### config.mk
export PLATFORM = asap7
export DESIGN_NAME = rr_arbiter8
export DESIGN_NICKNAME = d
export VERILOG_FILES = /design/src/rtl/rr_arbiter8_pkg.sv /design/src/rtl/rr_arbiter8_pick.sv /design/src/rtl/rr_arbiter8.sv
export SDC_FILE = /design/constraint.sdc
export NUM_CORES = 1
export LEC_CHECK = 0
export BUFFER_PORTS_ARGS = -buffer_cell BUFx4_ASAP7_75t_R
export CAP_MARGIN = 25
export CORE_MARGIN = 1
export CORE_UTILIZATION = 55
export CORNER = BC
export CTS_CLUSTER_DIAMETER = 20
export DETAILED_ROUTE_END_ITERATION = 16
export PLACE_DENSITY = 0.76
export SLEW_MARGIN = 20
export SYNTH_ARGS = -nofsm -noshare
export SYNTH_HDL_FRONTEND = slang
export SYNTH_HIERARCHICAL = 1
export SYNTH_MINIMUM_KEEP_SIZE = 0
export SYNTH_SLANG_ARGS = --single-unit
### constraint.sdc
# times in ps, capacitances in fF
create_clock -name clk -period 580 [get_ports clk]
set_input_delay 0 -clock clk [delete_from_list [all_inputs] [get_ports clk]]
set_output_delay 0 -clock clk [all_outputs]
set_load 0.5 [all_outputs]
### src/rtl/rr_arbiter8_pkg.sv
// rr_arbiter8_pkg: shared widths and FSM state encoding for the 8-way round-robin arbiter.
package rr_arbiter8_pkg;
   localparam int N_REQ  = 8;
   localparam int ID_W   = 3;
   localparam int HOLD_W = 8;
   typedef enum logic {IDLE = 1'b0, GRANT = 1'b1} state_t;
endpackage

### src/rtl/rr_arbiter8_pick.sv
// rr_pick8: rotating priority pick; the first set req bit at or after ptr wins.
module rr_pick8
   import rr_arbiter8_pkg::*;
(
   input  logic [N_REQ-1:0] req,
   input  logic [ID_W-1:0]  ptr,
   output logic [N_REQ-1:0] pick,
   output logic [ID_W-1:0]  pick_id,
   output logic             any
);
   logic [2*N_REQ-1:0] w_dbl;
   logic [N_REQ-1:0]   w_rot;
   logic [ID_W-1:0]    w_idx;
   assign w_dbl = {req, req} >> ptr;
   assign w_rot = w_dbl[N_REQ-1:0];
   always_comb begin
      w_idx = '0;
      for (int i = N_REQ-1; i >= 0; i--)
         if (w_rot[i]) w_idx = ID_W'(i);
   end
   assign any     = |req;
   assign pick_id = any ? w_idx + ptr : '0;
   assign pick    = any ? N_REQ'(1) << pick_id : '0;
endmodule

### src/rtl/rr_arbiter8.sv
// rr_arbiter8: 8-way round-robin arbiter with registered one-hot grant and hold-time preemption.
module rr_arbiter8
   import rr_arbiter8_pkg::*;
#(
   parameter int HOLD_MAX = 16
) (
   input  logic             clk,
   input  logic             rst,
   input  logic [N_REQ-1:0] req,
   output logic [N_REQ-1:0] gnt,
   output logic [ID_W-1:0]  gnt_id,
   output logic             gnt_valid
);
   state_t             r_state, w_state;
   logic [ID_W-1:0]    r_ptr, w_ptr, w_pick_id, w_id;
   logic [HOLD_W-1:0]  r_hold, w_hold;
   logic [N_REQ-1:0]   r_gnt, w_gnt, w_pick;
   logic [ID_W-1:0]    r_gnt_id;
   logic               r_gnt_valid, w_any, w_own, w_others, w_take, w_revoke, w_keep;
   rr_pick8 u_pick (.req(req), .ptr(r_ptr), .pick(w_pick), .pick_id(w_pick_id), .any(w_any));
   always_comb begin
      w_own    = |(req & r_gnt);
      w_others = |(req & ~r_gnt);
      // a released owner's bit is already low, so the picker skips it
      w_take   = (r_state == IDLE || !w_own) && w_any;
      w_revoke = r_state == GRANT && w_own && w_others && r_hold == HOLD_W'(HOLD_MAX-1);
      w_keep   = r_state == GRANT && w_own && !w_revoke;
      w_state  = (w_take || w_keep) ? GRANT : IDLE;
      w_gnt    = w_take ? w_pick : w_keep ? r_gnt : '0;
      w_id     = w_take ? w_pick_id : w_keep ? r_gnt_id : '0;
      w_ptr    = w_take ? w_pick_id + ID_W'(1) : r_ptr;
      w_hold   = w_take ? '0 : (w_keep && r_hold != HOLD_W'(HOLD_MAX)) ? r_hold + HOLD_W'(1) : r_hold;
   end
   always_ff @(posedge clk) begin
      if (rst) begin
         r_state     <= IDLE;
         r_ptr       <= '0;
         r_hold      <= '0;
         r_gnt       <= '0;
         r_gnt_id    <= '0;
         r_gnt_valid <= 1'b0;
      end else begin
         r_state     <= w_state;
         r_ptr       <= w_ptr;
         r_hold      <= w_hold;
         r_gnt       <= w_gnt;
         r_gnt_id    <= w_id;
         r_gnt_valid <= w_take || w_keep;
      end
   end
   assign gnt       = r_gnt;
   assign gnt_id    = r_gnt_id;
   assign gnt_valid = r_gnt_valid;
endmodule
### asap7_excerpts/config.mk
# Some lines of asap7/config.mk
# A value set with ?= is a default, which the design's own settings replace.
export DONT_USE_CELLS          = *x1p*_ASAP7* *xp*_ASAP7*
export DONT_USE_CELLS          += SDF* ICG*
export PLACE_DENSITY ?= 0.60
export MIN_ROUTING_LAYER       ?= M2
export MIN_CLK_ROUTING_LAYER   ?= M4
export MAX_ROUTING_LAYER       ?= M7
### asap7_excerpts/tech.lef
# Some lines of asap7/lef/asap7_tech_1x_201209.lef
LAYER M1
  TYPE ROUTING ;
  DIRECTION VERTICAL ;
  PITCH 0.036 ;
  WIDTH 0.018 ;
END M1
LAYER M2
  TYPE ROUTING ;
  DIRECTION HORIZONTAL ;
  WIDTH 0.018 ;
  PITCH 0.045 0.036 ;
END M2
LAYER M3
  TYPE ROUTING ;
  DIRECTION VERTICAL ;
  PITCH 0.036 ;
  WIDTH 0.018 ;
END M3
LAYER M4
  TYPE ROUTING ;
  DIRECTION HORIZONTAL ;
  PITCH 0.048 ;
  WIDTH 0.024 ;
END M4
LAYER M5
  TYPE ROUTING ;
  DIRECTION VERTICAL ;
  PITCH 0.048 ;
  WIDTH 0.024 ;
END M5
LAYER M6
  TYPE ROUTING ;
  DIRECTION HORIZONTAL ;
  PITCH 0.064 ;
  WIDTH 0.032 ;
END M6
LAYER M7
  TYPE ROUTING ;
  DIRECTION VERTICAL ;
  PITCH 0.064 ;
  WIDTH 0.032 ;
  TYPE ROUTING ;
  DIRECTION VERTICAL ;
END M7
# Some lines of asap7/lef/asap7sc7p5t_28_R_1x_220121a.lef
SITE asap7sc7p5t
  CLASS CORE ;
  SIZE 0.054 BY 0.270 ;
END asap7sc7p5t
### asap7_excerpts/setRC.tcl
# Some lines of asap7/setRC.tcl
# kohm/um and fF/um, for estimates until the routed wires are extracted.
set_layer_rc -layer M2 -resistance 4.62311E-02 -capacitance 1.84542E-01
set_layer_rc -layer M3 -resistance 3.63251E-02 -capacitance 1.53955E-01
set_layer_rc -layer M4 -resistance 2.03083E-02 -capacitance 1.89434E-01
set_layer_rc -layer M5 -resistance 1.93005E-02 -capacitance 1.71593E-01
set_layer_rc -layer M6 -resistance 1.18619E-02 -capacitance 1.76146E-01
set_layer_rc -layer M7 -resistance 1.25311E-02 -capacitance 1.47030E-01
set_wire_rc -signal -resistance 3.23151E-02 -capacitance 1.73323E-01
set_wire_rc -clock -resistance 5.13971E-02 -capacitance 1.44549E-01
### asap7_excerpts/cells.lib
/* Excerpt of the cell library that the flow read, with its values unchanged. Cells: for some kinds
   of gate, the type with the most total area after synthesis (run 1). Some cells of the worst setup
   path after layout (run 1) are included. Some of that path's arcs have their delay table, in full.
   Of an arc's conditions, only those that set its delay on the path are kept. All files have the
   units and conditions of the first. Other cells, attributes and tables are omitted. */
/* asap7/lib/NLDM/asap7sc7p5t_AO_RVT_FF_nldm_211120.lib.gz */
library (asap7sc7p5t_AO_RVT_FF_nldm_211120) {
  delay_model : table_lookup;
  capacitive_load_unit (1,ff);
  leakage_power_unit : "1pW";
  time_unit : "1ps";
  voltage_unit : "1V";
  nom_temperature : 0;
  nom_voltage : 0.77;
  operating_conditions (PVT_0P77V_0C) {
    process : 1;
    temperature : 0;
    voltage : 0.77;
  }
  lu_table_template (delay_template_7x7_x1) {
    variable_1 : input_net_transition;
    variable_2 : total_output_net_capacitance;
  }
  cell (AOI221x1_ASAP7_75t_R) {
    area : 0.20412;
    pin (Y) {
      direction : output;
      function : "(!A1 * !B1 * !C) + (!A1 * !B2 * !C) + (!A2 * !B1 * !C) + (!A2 * !B2 * !C)";
      timing () {
        related_pin : "A2";
        timing_sense : negative_unate;
        timing_type : combinational;
        when : "(A1 * !B1 * !B2 * !C)";
        cell_fall (delay_template_7x7_x1) {
          index_1 ("5, 10, 20, 40, 80, 160, 320");
          index_2 ("0.72, 1.44, 2.88, 5.76, 11.52, 23.04, 46.08");
          values ( \
            "12.3155, 15.4108, 21.4009, 33.0868, 56.2193, 102.223, 194.028", \
            "13.2107, 16.335, 22.3587, 34.0506, 57.1875, 103.159, 194.982", \
            "15.1017, 18.2836, 24.2842, 35.9946, 59.1738, 105.076, 196.934", \
            "18.2242, 21.7188, 28.1832, 40.0908, 63.2839, 109.135, 200.872", \
            "23.0072, 27.1347, 34.2475, 47.6265, 71.513, 117.441, 209.146", \
            "30.0166, 35.0133, 43.7775, 59.2991, 86.0652, 134.008, 225.562", \
            "39.9972, 46.2588, 57.3312, 76.2719, 108.439, 161.389, 257.604" \
          );
        }
      }
    }
    pin (A1) {
      direction : input;
      capacitance : 0.975663;
    }
    pin (A2) {
      direction : input;
      capacitance : 0.929709;
    }
    pin (B1) {
      direction : input;
      capacitance : 0.978058;
    }
    pin (B2) {
      direction : input;
      capacitance : 0.937198;
    }
    pin (C) {
      direction : input;
      capacitance : 0.953341;
    }
  }
}
/* asap7/lib/NLDM/asap7sc7p5t_INVBUF_RVT_FF_nldm_220122.lib.gz */
library (asap7sc7p5t_INVBUF_RVT_FF_nldm_211120) {
  cell (INVx1_ASAP7_75t_R) {
    area : 0.04374;
    leakage_power () {
      value : 32.6162;
    }
    pin (Y) {
      direction : output;
      function : "!A";
    }
    pin (A) {
      direction : input;
      capacitance : 0.683716;
    }
  }
}
/* asap7/lib/NLDM/asap7sc7p5t_OA_RVT_FF_nldm_211120.lib.gz */
library (asap7sc7p5t_OA_RVT_FF_nldm_211120) {
  cell (OA211x2_ASAP7_75t_R) {
    area : 0.11664;
    leakage_power () {
      value : 109.87;
    }
    pin (Y) {
      direction : output;
      function : "(A1 * B * C) + (A2 * B * C)";
    }
    pin (A1) {
      direction : input;
      capacitance : 0.541166;
    }
    pin (A2) {
      direction : input;
      capacitance : 0.570419;
    }
    pin (B) {
      direction : input;
      capacitance : 0.437017;
    }
    pin (C) {
      direction : input;
      capacitance : 0.447261;
    }
  }
}
/* asap7/lib/NLDM/asap7sc7p5t_SIMPLE_RVT_FF_nldm_211120.lib.gz */
library (asap7sc7p5t_SIMPLE_RVT_FF_nldm_250407) {
  lu_table_template (delay_template_7x7) {
    variable_1 : input_net_transition;
    variable_2 : total_output_net_capacitance;
  }
  cell (AND2x2_ASAP7_75t_R) {
    area : 0.08748;
    pin (Y) {
      direction : output;
      function : "(A * B)";
      timing () {
        related_pin : "A";
        timing_sense : positive_unate;
        timing_type : combinational;
        cell_rise (delay_template_7x7) {
          index_1 ("5, 10, 20, 40, 80, 160, 320");
          index_2 ("1.44, 2.88, 5.76, 11.52, 23.04, 46.08, 92.16");
          values ( \
            "14.6598, 17.17, 21.5001, 29.4075, 44.7369, 75.1888, 135.979", \
            "15.6383, 18.1461, 22.4705, 30.3905, 45.7243, 76.1816, 136.974", \
            "17.3846, 19.9057, 24.2429, 32.1739, 47.51, 77.9639, 138.773", \
            "19.8962, 22.4671, 26.8813, 34.9042, 50.2666, 80.7151, 141.524", \
            "23.2849, 25.939, 30.4172, 38.4643, 53.8928, 84.4278, 145.21", \
            "27.1954, 30.0272, 34.6335, 42.7842, 58.2199, 88.7112, 149.591", \
            "30.6448, 33.8535, 38.8418, 47.1981, 62.8445, 93.355, 154.276" \
          );
        }
      }
    }
    pin (A) {
      direction : input;
      capacitance : 0.565527;
    }
    pin (B) {
      direction : input;
      capacitance : 0.577011;
    }
  }
  cell (AND2x4_ASAP7_75t_R) {
    area : 0.1458;
    cell_leakage_power : 182.783;
    leakage_power () {
      value : 182.783;
    }
    pin (Y) {
      direction : output;
      function : "(A * B)";
    }
    pin (A) {
      direction : input;
      capacitance : 1.12829;
    }
    pin (B) {
      direction : input;
      capacitance : 1.0873;
    }
  }
}
/* asap7/lib/NLDM/asap7sc7p5t_SEQ_RVT_FF_nldm_220123.lib */
library (asap7sc7p5t_SEQ_RVT_FF_nldm_220123) {
  cell (DFFHQNx1_ASAP7_75t_R) {
    area : 0.2916;
    leakage_power () {
      value : 150.698;
    }
    pin (QN) {
      direction : output;
      function : "IQN";
    }
    pin (CLK) {
      direction : input;
      capacitance : 0.52201;
    }
    pin (D) {
      direction : input;
      capacitance : 0.62135;
    }
    ff (IQN,IQNN) {
      clocked_on : "CLK";
      next_state : "!D";
    }
  }
}
==> The excerpt's cells in the synthesized netlist (run 1) <==
{ "synth_cells_by_type": {"columns": ["lib_cell", "count", "area_um2"], "rows": [
  ["DFFHQNx1", 23, 6.707],
  ["OA211x2", 17, 1.983],
  ["INVx1", 41, 1.793],
  ["AND2x4", 10, 1.458],
  ["AND2x2", 13, 1.137],
  ["AOI221x1", 3, 0.612],
  ["types not in the excerpt (36)", 154, 18.021],
  ["total", 261, 31.712]
]} }

==> Slew, load and delay along the final worst setup path (run 1) <==
With extracted wires. A load is pins plus wire; the timer also models wire resistance, so a delay can differ from the table's value at that load.
{ "layout_path_start": {"kind": "reg2reg", "launch_clock_arrival_ps": 35.1} }
{ "layout_arcs": {"columns": ["lib_cell", "pins", "edge_in_out", "input_wire_delay_ps", "input_transition_ps", "load_fF", "arc_delay_ps", "out_arrival_ps"], "rows": [
  ["DFFHQNx1", "CLK->QN", "rise->rise", 0.0, 28.2, 0.73, 39.4, 74.6],
  ["INVx1", "A->Y", "rise->fall", 0.1, 12.4, 15.60, 40.9, 115.6],
  ["BUFx3", "A->Y", "fall->fall", 0.8, 83.2, 12.74, 38.1, 154.4],
  ["NAND2x1", "B->Y", "fall->rise", 2.1, 28.4, 2.22, 17.2, 173.6],
  ["OA21x2", "B->Y", "rise->rise", 0.2, 20.8, 5.11, 24.5, 198.3],
  ["AND2x2", "A->Y", "rise->rise", 1.2, 21.0, 1.57, 17.7, 217.2],
  ["AOI221x1", "A2->Y", "rise->fall", 0.1, 9.0, 1.51, 16.4, 233.7],
  ["OR4x1", "A->Y", "fall->fall", 0.1, 31.5, 0.80, 28.6, 262.4],
  ["AO21x1", "A2->Y", "fall->fall", 0.1, 10.5, 3.00, 21.0, 283.4],
  ["INVx1", "A->Y", "fall->rise", 0.5, 18.8, 1.74, 12.1, 296.0],
  ["FAx1", "CI->SN", "rise->fall", 0.2, 15.4, 3.52, 63.9, 360.0],
  ["INVx1", "A->Y", "fall->rise", 0.3, 75.3, 1.10, 17.7, 378.1],
  ["NAND2x1", "A->Y", "rise->fall", 0.0, 21.5, 3.87, 15.0, 393.1],
  ["INVx1", "A->Y", "fall->rise", 0.3, 34.8, 3.94, 23.1, 416.6],
  ["XNOR2x2", "A->Y", "rise->fall", 0.3, 31.5, 1.18, 29.6, 446.4],
  ["NAND2x1", "B->Y", "fall->rise", 0.1, 8.2, 0.82, 7.5, 454.0],
  ["OA211x2", "B->Y", "rise->rise", 0.1, 12.4, 0.83, 20.3, 474.4]
]} }
{ "layout_path_end": {"arrival_ps": 474.5, "required_ps": 609.8, "path_slack_ps": 135.3} }

==> results.cfg, run 1 <==
[worst_hold_path]
hp-class = in -> reg

[floorplan]
start_util = 0.5754
placementRows = 27
die_h_um = 9.593
coreArea_um2 = 55.11
dieArea_um2 = 92.03
fp.dieW_um = 9.593
io_pins = 22

[route]
wl_per_cell_um = 1.757
first_iter_violations = 42
drc = 0
firstDrtPassIters = 3
vias = 2417
ant_nets = 0
drt_wl_total_um = 587
routed_via_density = 7.237

[critical_path]
endpoint_kind = register
critPathLaunchType = register
ff2ff_setup_slack_ps = 135
cp.required_ps = 610
crit_type = reg -> reg
cp_max_fo = 16
worstPathArrival_ps = 475

[synth]
syn_nets = 272
ys_seq_area_frac = 0.2115
syn_area_um2 = 31.71
synthTopCellsByArea = DFFHQNx1, OA211x2, INVx1
syn_inst = 261
yosys_warnings = 33
syn_avg_cell_area_um2 = 0.1215
synth_top_cell_by_area = DFFHQNx1
synth_cell_type_count = 42
synthArstFlopShare = 0
yosys_most_used_dff = DFFHQNx1
synth-seq-cells = 23
yosys.area.top_type_share = 0.2115

[final_layout]
area_delta_synth_final_pct = 8.918
postLayoutCellArea_um2 = 34.54
fin_nets = 292
drive_gt1_frac = 0.3679
antennaDiodeCount = 0

[placement]
hpwlAfterDp_um = 461.7
gp_congestion = 0.5876
io_buffers = 21
placed_cell_area_um2 = 33.80

[run]
cap_viol_max_count = 0

[clock_network]
cts-htree-levels = 1
numClockSinks = 23
clk_transition_reported_paths_ps = 30
cts_root_buf = BUFx2
cts_tree = built
clk_latency_ps = 36
cts_made_buffers = 3
cts_buffer_depth = 2
post_cts.repair.setup_buffers = 0

[power]
power-per-cell-area_mw_per_mm2 = 16770
p_leak_nw = 22.37
ir_drop_v = 0.004428

[sta]
setup_violations = 0
min_period_ps = 444.7
relSlewSlack = 0.6562
fin_crit_sh = 0.7667
hold_viol = 0
slew_violations = 0
rsz0062_at_grt = false
fmax_mhz = 2249
fin_tns_setup_ps = 0
worst_pin_slew_ps = 110.0
skew_ps = 3.381

[grt]
grt_pass1_wl_um = 987
grt_max_degree = 17
grt_overflow = 0
track_usage = 0.08297
grt_pass1_vias = 2174

[outcome]
status = finished, final reports clean
==> synthesized netlist by cell type, types with 2 or more instances <==
cell      number
OR2x2          4
NAND2x1       13
AOI21x1        5
AO21x1         6
OA21x2        10
AND3x2         3
BUFx6f         2
XNOR2x2        3
AND4x2         3
INVx3          2
AND2x4        10
OR4x1          9
OR3x1          6
INVx1         41
AO221x1        2
XOR2x2         3
AND3x1        14
OA211x2       17
AND4x1         2
AND2x2        13
NOR3x1         5
DFFHQNx1      23
OAI22x1       10
NAND3x1        2
BUFx12f        3
NOR2x1         6
BUFx2          2
BUFx3          3
AO32x1         2
OAI21x1       10
AOI22x1        4
AOI221x1       3
AO22x1        11
==> kinds of logic after synthesis <==
kind of cell | after synthesis | share of synthesized area
AO/OA/AOI/OAI | 80 | 0.3122
XOR/XNOR | 7 | 0.03586
adder cells (fa/ha/maj) | 1 | 0.006437
buffers and inverters | 55 | 0.1172
flip-flops | 23 | 0.2115
AND/OR/NAND/NOR | 95 | 0.3168
==> layer usage <==
metal,track usage,routed length (um),share of wire
M7,0,0,0
M4,0.02099,67,0.11
M5,0.01286,9,0.015
M6,0,0,0
M2,0.2073,224,0.38
M3,0.1604,286,0.49
==> layout by cell type (no fill, tap or decap), drive strengths merged <==
cell type and n:
OA211 17, NAND2 14, AOI221 3, AND3 17, BUF 30, FA 1, AO21 6, AOI22 4
AO22 11, INV 44, OR2 5, AOI21 5, NAND3 3, OAI21 10, OR3 6, XOR2 3
AND2 23, NOR3 5, OAI22 10, AND5 1, OR4 10, NOR2 6, AO32 2, AO221 2
XNOR2 4, AND4 5, DFFHQN 23, OA21 10
==> final cells by class <==
| class | instances | area, um^2 |
|---|---|---|
| inverter | 44 | 1.997 |
| sequential | 23 | 6.707 |
| tap | 54 | 1.575 |
| multi-input combinational | 183 | 21.29 |
| fill | 312 | 20.57 |
| timing repair buffer | 26 | 2.522 |
| clock buffer | 4 | 0.4520 |
==> worst paths after layout <==
check | start | cells past startpoint | end
worst max-delay path | r_ptr[1] | 16 | r_ptr[1]
worst max register to register | r_ptr[1] | 16 | r_ptr[1]
worst min-delay path | rst | 5 | r_state
worst min register to register | gnt_id[1] | 2 | gnt_id[1]
==> registers in the layout, summed over array words and instances (netlist names) <==
name	count
r_state	1
gnt	8
r_ptr	3
r_hold	8
gnt_id	3
==> report_power, final <==
group | switching (mW) | leakage [nW] | internal [mW] | total (mW)
logic | 0.238 | 18.3 | 0.207 | 0.445
registers | 0.0109 | 3.75 | 0.0859 | 0.0968
clock network | 0.0188 | 0.359 | 0.0188 | 0.0375
total | 0.268 | 22.4 | 0.311 | 0.579
==> metrics by stage <==
stage / hold WS [ps] / worst slack (ps) / power [mW] / cells / utilization
after floorplan: -5.266 / 203.4 / 0.5235 / 261 / -
after global placement: 13.11 / 135.5 / 0.5389 / 326 / 0.6132
after detailed placement: 13.17 / 136.2 / 0.5398 / 326 / 0.6132
after CTS: 7.130 / 137.9 / 0.5798 / 334 / 0.6267
after global routing: 6.474 / 121.0 / 0.6006 / 334 / 0.6267
final: 7.700 / 135.3 / 0.5792 / 334 / 0.6267
==> worst max-delay path, stage by stage, from the launching register on <==
cell and delay [ps]:
DFFHQNx1 39, INVx1 41, BUFx3 38, NAND2x1 17
OA21x2 24, AND2x2 18, AOI221x1 16, OR4x1 29
AO21x1 21, INVx1 12, FAx1 64, INVx1 18
NAND2x1 15, INVx1 23, XNOR2x2 30, NAND2x1 7
OA211x2 20
==> what timing repair did <==
action                                 4_1_cts  5_1_grt
endpoints found under the hold margin        2        0
hold buffers                                 4        0
resized for setup                            0        0
(Power assumes the default switching activity.)
==> inputs of run 2 (changes only) <==
- clock period: 580 -> 420 ps (I/O delays scaled with it)
==> run 2 against run 1 <==
  * Worst hold slack got worse by 0.61 ps
  * Final cell count increased by 0.90%
  * Global-route usage fell by 0.063 points
  * Maximum frequency rose by 12%
  * Setup slack got worse by 110 ps
  * Register-to-register slack worse by 110 ps
  * Critical path depth increased by 2
  * Routed wire length grew 2.6%
  * Sequential power grew 38%
  * Power up 41%
  * Critical endpoint is now r_ptr[2]
  * Non-clock buffer count increased by 3
==> results.cfg, run 2 (synthesis gave the netlist of run 1 again) <==
[critical_path]
crit_type = reg -> reg
r2r-end = r_ptr[2]
reg2reg_from = r_ptr[1]
crit_buf_inv = 4
cp.required_ps = 456
rr_worst_depth = 18
slowest_stage = DFFHQNx1
critical_path.max_stage_delay_ps = 40
endpoint_kind = register
crit_chain = INVx1, BUFx6f, NAND2x1, OA21x2, AO22x1, AOI221x1, NOR3x1, NOR2x1, OA211x2, FAx1, XOR2x2, XNOR2x1, NAND2x2, INVx3, INVx1, AND3x1, OR3x1, OA211x2
critPathLaunchType = register
ff2ff_setup_slack_ps = 23
cp_max_fo = 16
worstPathArrival_ps = 433
critical_path.top_delay_family = compound AO/OA/AOI/OAI gates

[clock_network]
cts_root_buf = BUFx2
cts_made_buffers = 3
clk_transition_reported_paths_ps = 30
cts_resized = 0
cts_buffer_depth = 2
cts_tree = built
cts-htree-levels = 1
clk_latency_ps = 37
numClockSinks = 23

[grt]
grt_max_degree = 17
grt_overflow = 0
grt_pass1_wl_um = 985
track_usage = 0.08234
grt_pass1_vias = 2195

[route]
drt_wl_total_um = 602
firstDrtPassIters = 3
vias = 2449
routed_via_density = 7.267
wl_per_cell_um = 1.786
drc = 0
first_iter_violations = 44
ant_nets = 0

[floorplan]
start_util = 0.5754
fp.dieW_um = 9.593
coreArea_um2 = 55.11
io_pins = 22
dieArea_um2 = 92.03
placementRows = 27
die_h_um = 9.593

[final_layout]
antennaDiodeCount = 0
fin_nets = 295
final_common_cell = INVx1
drive_gt1_frac = 0.3746
area_delta_synth_final_pct = 10.11
final_cell_mix = INVx1, DFFHQNx1, BUFx4
post_layout_nonfiller_instances = 337
fillers = 315

[power]
p_leak_nw = 22.72
switching_share = 0.4589
power-per-cell-area_mw_per_mm2 = 23360
cell_internal_pwr_mw = 0.4413
p_sw_mw = 0.3743
pwr-share-comb = 0.772
ir_drop_v = 0.005270
pwr-share-clk = 0.064
p_total_mw = 0.8157
p_seq_frac = 0.164

[sta]
hold_viol = 0
skew_ps = 3.209
relSlewSlack = 0.6449
min_period_ps = 397.4
worst_pin_slew_ps = 113.6
rsz0062_at_grt = false
hold_ws_ps = 7.094
fin_tns_setup_ps = 0
fmax_mhz = 2517
setup_violations = 0
slew_violations = 0
fin_crit_sh = 0.9461

[placement]
io_buffers = 21
gp_congestion = 0.5909
hpwlAfterDp_um = 468.9
placed_cells = 329

[worst_hold_path]
hp-class = in -> reg
hold_start = rst
hold_path_end = r_state
min_path_cells = 5

[outcome]
status = finished, final reports clean

[run]
cap_viol_max_count = 0
[run 2: cell count changes in the layout (fill, tap and decap cells not counted)]
cell / before / now
BUFx6f: 0 / 2
BUFx3: 1 / 2
[run 2: worst max-delay path by stage]
stage                   from  endpoint  slack (ps)  cells past startpoint
floorplan           r_ptr[1]  r_ptr[1]          43                     17
global placement    r_ptr[1]  r_ptr[2]          28                     18
detailed placement  r_ptr[1]  r_ptr[2]          21                     18
CTS                 r_ptr[1]  r_ptr[2]          25                     18
global route        r_ptr[1]  r_ptr[2]          11                     18
finish              r_ptr[1]  r_ptr[2]          23                     18
[run 2: layout make-up]
cell class / instances / area (um^2) / share of cell area
repair buffers: 29 / 2.901 / 0.08309
flip-flops and latches: 23 / 6.707 / 0.1921
multi-input cells: 183 / 21.29 / 0.6096
well taps: 54 / 1.575 / 0.04509
inverters: 44 / 1.997 / 0.05720
clock buffers: 4 / 0.4520 / 0.01294
[run 2: through the flow]
step | utilization | area, um^2 | worst slack, ps
5_1_grt | 0.6336 | 34.92 | 10.64
3_5_place_dp | 0.6201 | 34.18 | 21.24
6_report | 0.6336 | 34.92 | 22.64
2_1_floorplan | - | 31.71 | 43.36
4_1_cts | 0.6336 | 34.92 | 24.71
3_3_place_gp | 0.6201 | 34.18 | 27.80
[run 2: what timing repair did]
| item | CTS | global route |
|---|---|---|
| setup buffers | 0 | 0 |
| hold buffers | 4 | 0 |
| hold endpoints to repair | 2 | 0 |
[run 2: power by group through the flow]
stage | Sequential [mW] | Combinational (mW) | Clock [mW]
final | 0.134 | 0.630 | 0.0522
after global routing | 0.135 | 0.654 | 0.0543
after CTS | 0.134 | 0.628 | 0.0528
after detailed placement | 0.137 | 0.623 | 0
after global placement | 0.137 | 0.621 | 0
after floorplan | 0.133 | 0.590 | 0
[run 2: worst min-delay path: stages]
cell     delay (ps)
BUFx2            10
BUFx2            11
BUFx4            16
BUFx2            14
AOI21x1           6
[run 2: per-layer routing]
metal	vias up	routed length, um	GRT usage
M4	16	46	0.02281
M2	1329	249	0.1997
M1	968	-	-
M5	0	10	0.008576
M6	0	0	0
M7	-	0	0
M3	136	296	0.1660
==> inputs of run 3 (changes only) <==
- ABC_AREA: not set -> 1
==> run 3 against run 2 <==
  * Register-to-register slack better by 14 ps
  * Worst hold slack got worse by 3.1 ps
  * Critical endpoint unchanged
  * Die area is 19% higher
  * Non-clock buffer count decreased by 2
  * Routed wire length is 15% higher
  * First-iteration DRC count is 18% higher
==> results.cfg, run 3 <==
[route]
firstDrtPassIters = 2
ant_nets = 0
drc = 0
wl_per_cell_um = 1.622
routed_via_density = 6.610
first_iter_violations = 52
drt_wl_total_um = 691
vias = 2816

[final_layout]
register_area_um2 = 6.707
fin_nets = 376
antennaDiodeCount = 0
final_common_cell = NAND2x1
drive_gt1_frac = 0.2500
fillers = 394
final_core_util = 0.6073
multi_input_area_um2 = 28.17
area_delta_synth_final_pct = 8.217
final_cell_mix = NAND2x1, INVx1, AOI21x1

[critical_path]
endpoint_kind = register
crit_type = reg -> reg
worstPathArrival_ps = 411
cp.required_ps = 448
critical_path.max_stage_delay_ps = 45
critPathLaunchType = register
cp_max_fo = 19
slowest_stage = DFFHQNx1
crit_chain = INVx1, BUFx3, NAND2x1, AOI21x1, OAI21x1, NAND2x2, INVx1, AOI21x1, OAI21x1, AND3x1, FAx1, XOR2x2, AND2x4, NOR3x2, INVx1, OAI21x1, AO21x1, OAI22x1

[grt]
grt-busiest-layer = M2
track_usage = 0.07673
m3_usage = 0.1551
grt_pass1_wl_um = 1134
grt_overflow = 0
use_m4 = 0.01616
grt_pass1_vias = 2574
grt_max_degree = 20
m2_usage = 0.1927

[run]
cap_viol_max_count = 0

[floorplan]
placementRows = 31
dieArea_um2 = 109.9
start_util = 0.5612
die_h_um = 10.48
fp.dieW_um = 10.48
io_pins = 22
coreArea_um2 = 70.51

[synth]
syn_inst = 347
synth_most_common_cell = NAND2x1
synth_simple_gate_area_frac = 0.3858
yosys.area.top_type_share = 0.1695
synthAdderAreaFrac = 0.005158
synth_compound_area_frac = 0.2926
synth_top_cell_by_area = DFFHQNx1
synth_xor_area_frac = 0.02837
synth_cell_type_count = 33
syn_nets = 358
ys_seq_area_frac = 0.1695
yosys_warnings = 33
synth-seq-cells = 23
synthTopCellsByArea = DFFHQNx1, NAND2x1, AOI21x1
synthArstFlopShare = 0
syn_area_um2 = 39.57
syn_avg_cell_area_um2 = 0.1140
yosys_most_used_dff = DFFHQNx1
ys_top_cells_by_count = NAND2x1, AOI21x1, INVx1, OAI21x1, AND3x1
synth_comb_area_leader = simple AND/OR/NAND/NOR gates

[clock_network]
clk_latency_ps = 38
clk_transition_reported_paths_ps = 32
cts_buffer_depth = 2
cts_hold_buf = 3
post_cts.repair.setup_buffers = 0
cts-htree-levels = 1
cts_resized = 0
cts_made_buffers = 3
cts_root_buf = BUFx2
cts_tree = built
numClockSinks = 23

[outcome]
status = finished, final reports clean

[sta]
worst_pin_slew_ps = 83.48
min_period_ps = 383.8
timing.final.ws_setup_ps = 36.24
fin_tns_setup_ps = 0
rsz0062_at_grt = false
fmax_mhz = 2606
relSlewSlack = 0.7391
hold_viol = 0
skew_ps = 4.388
hold_ws_ps = 4.037
setup_violations = 0
slew_violations = 0
fin_crit_sh = 0.9137

[power]
power-per-cell-area_mw_per_mm2 = 19800
p_total_mw = 0.8478
ir_drop_v = 0.005864
p_leak_nw = 26.39

[placement]
io_buffers = 21
hpwlAfterDp_um = 557.2
preCtsSetupSlack_ps = 42.04
gp_congestion = 0.5926

[worst_hold_path]
hp-class = in -> reg
-- run 3: worst max-delay path: cells and delay by family, from the launching register on --
kind,cells,cell delay (ps)
flip-flops,1,45
AND/OR/NAND/NOR,5,97
AO/OA/AOI/OAI,7,98
XOR/XNOR,1,32
adder cells (fa/ha/maj),1,18
buffers and inverters,4,78
-- run 3: cell type report --
type | count | area share
sequential | 23 | 0.1566
tap | 62 | 0.04222
multi-input combinational | 254 | 0.6578
inverter | 56 | 0.06537
timing repair buffer | 27 | 0.06265
clock buffer | 4 | 0.01532
-- run 3: report_power, final --
group          internal [mW]  switching [mW]
sequential             0.116          0.0151
combinational          0.243           0.402
clock                 0.0416          0.0291
-- run 3: final timing paths --
kind | start | end | slack [ps] | depth (start not counted)
hold / removal | rst | r_ptr[1] | 4 | 5
setup reg to reg | r_ptr[0] | r_ptr[2] | 36 | 18
setup / recovery | r_ptr[0] | r_ptr[2] | 36 | 18
hold reg to reg | r_ptr[2] | r_ptr[2] | 37 | 1
-- run 3: cells by family (layout without fill, tap and decap cells) --
family,after synthesis,in the layout
adder cells (fa/ha/maj),1,1
AND/OR/NAND/NOR,146,146
XOR/XNOR,7,7
flip-flops,23,23
AO/OA/AOI/OAI,100,100
buffers and inverters,70,87
-- run 3: routing by layer --
metal,wire length [um],share of wire
M5,3,0.0043
M6,0,0
M7,0,0
M2,299,0.43
M3,341,0.49
M4,47,0.068
-- run 3: per-stage QoR --
stage / instance area (um^2) / instances
floorplan: 39.57 / 347
global placement: 41.95 / 419
detailed placement: 41.95 / 419
CTS: 42.82 / 426
global route: 42.82 / 426
finish: 42.82 / 426
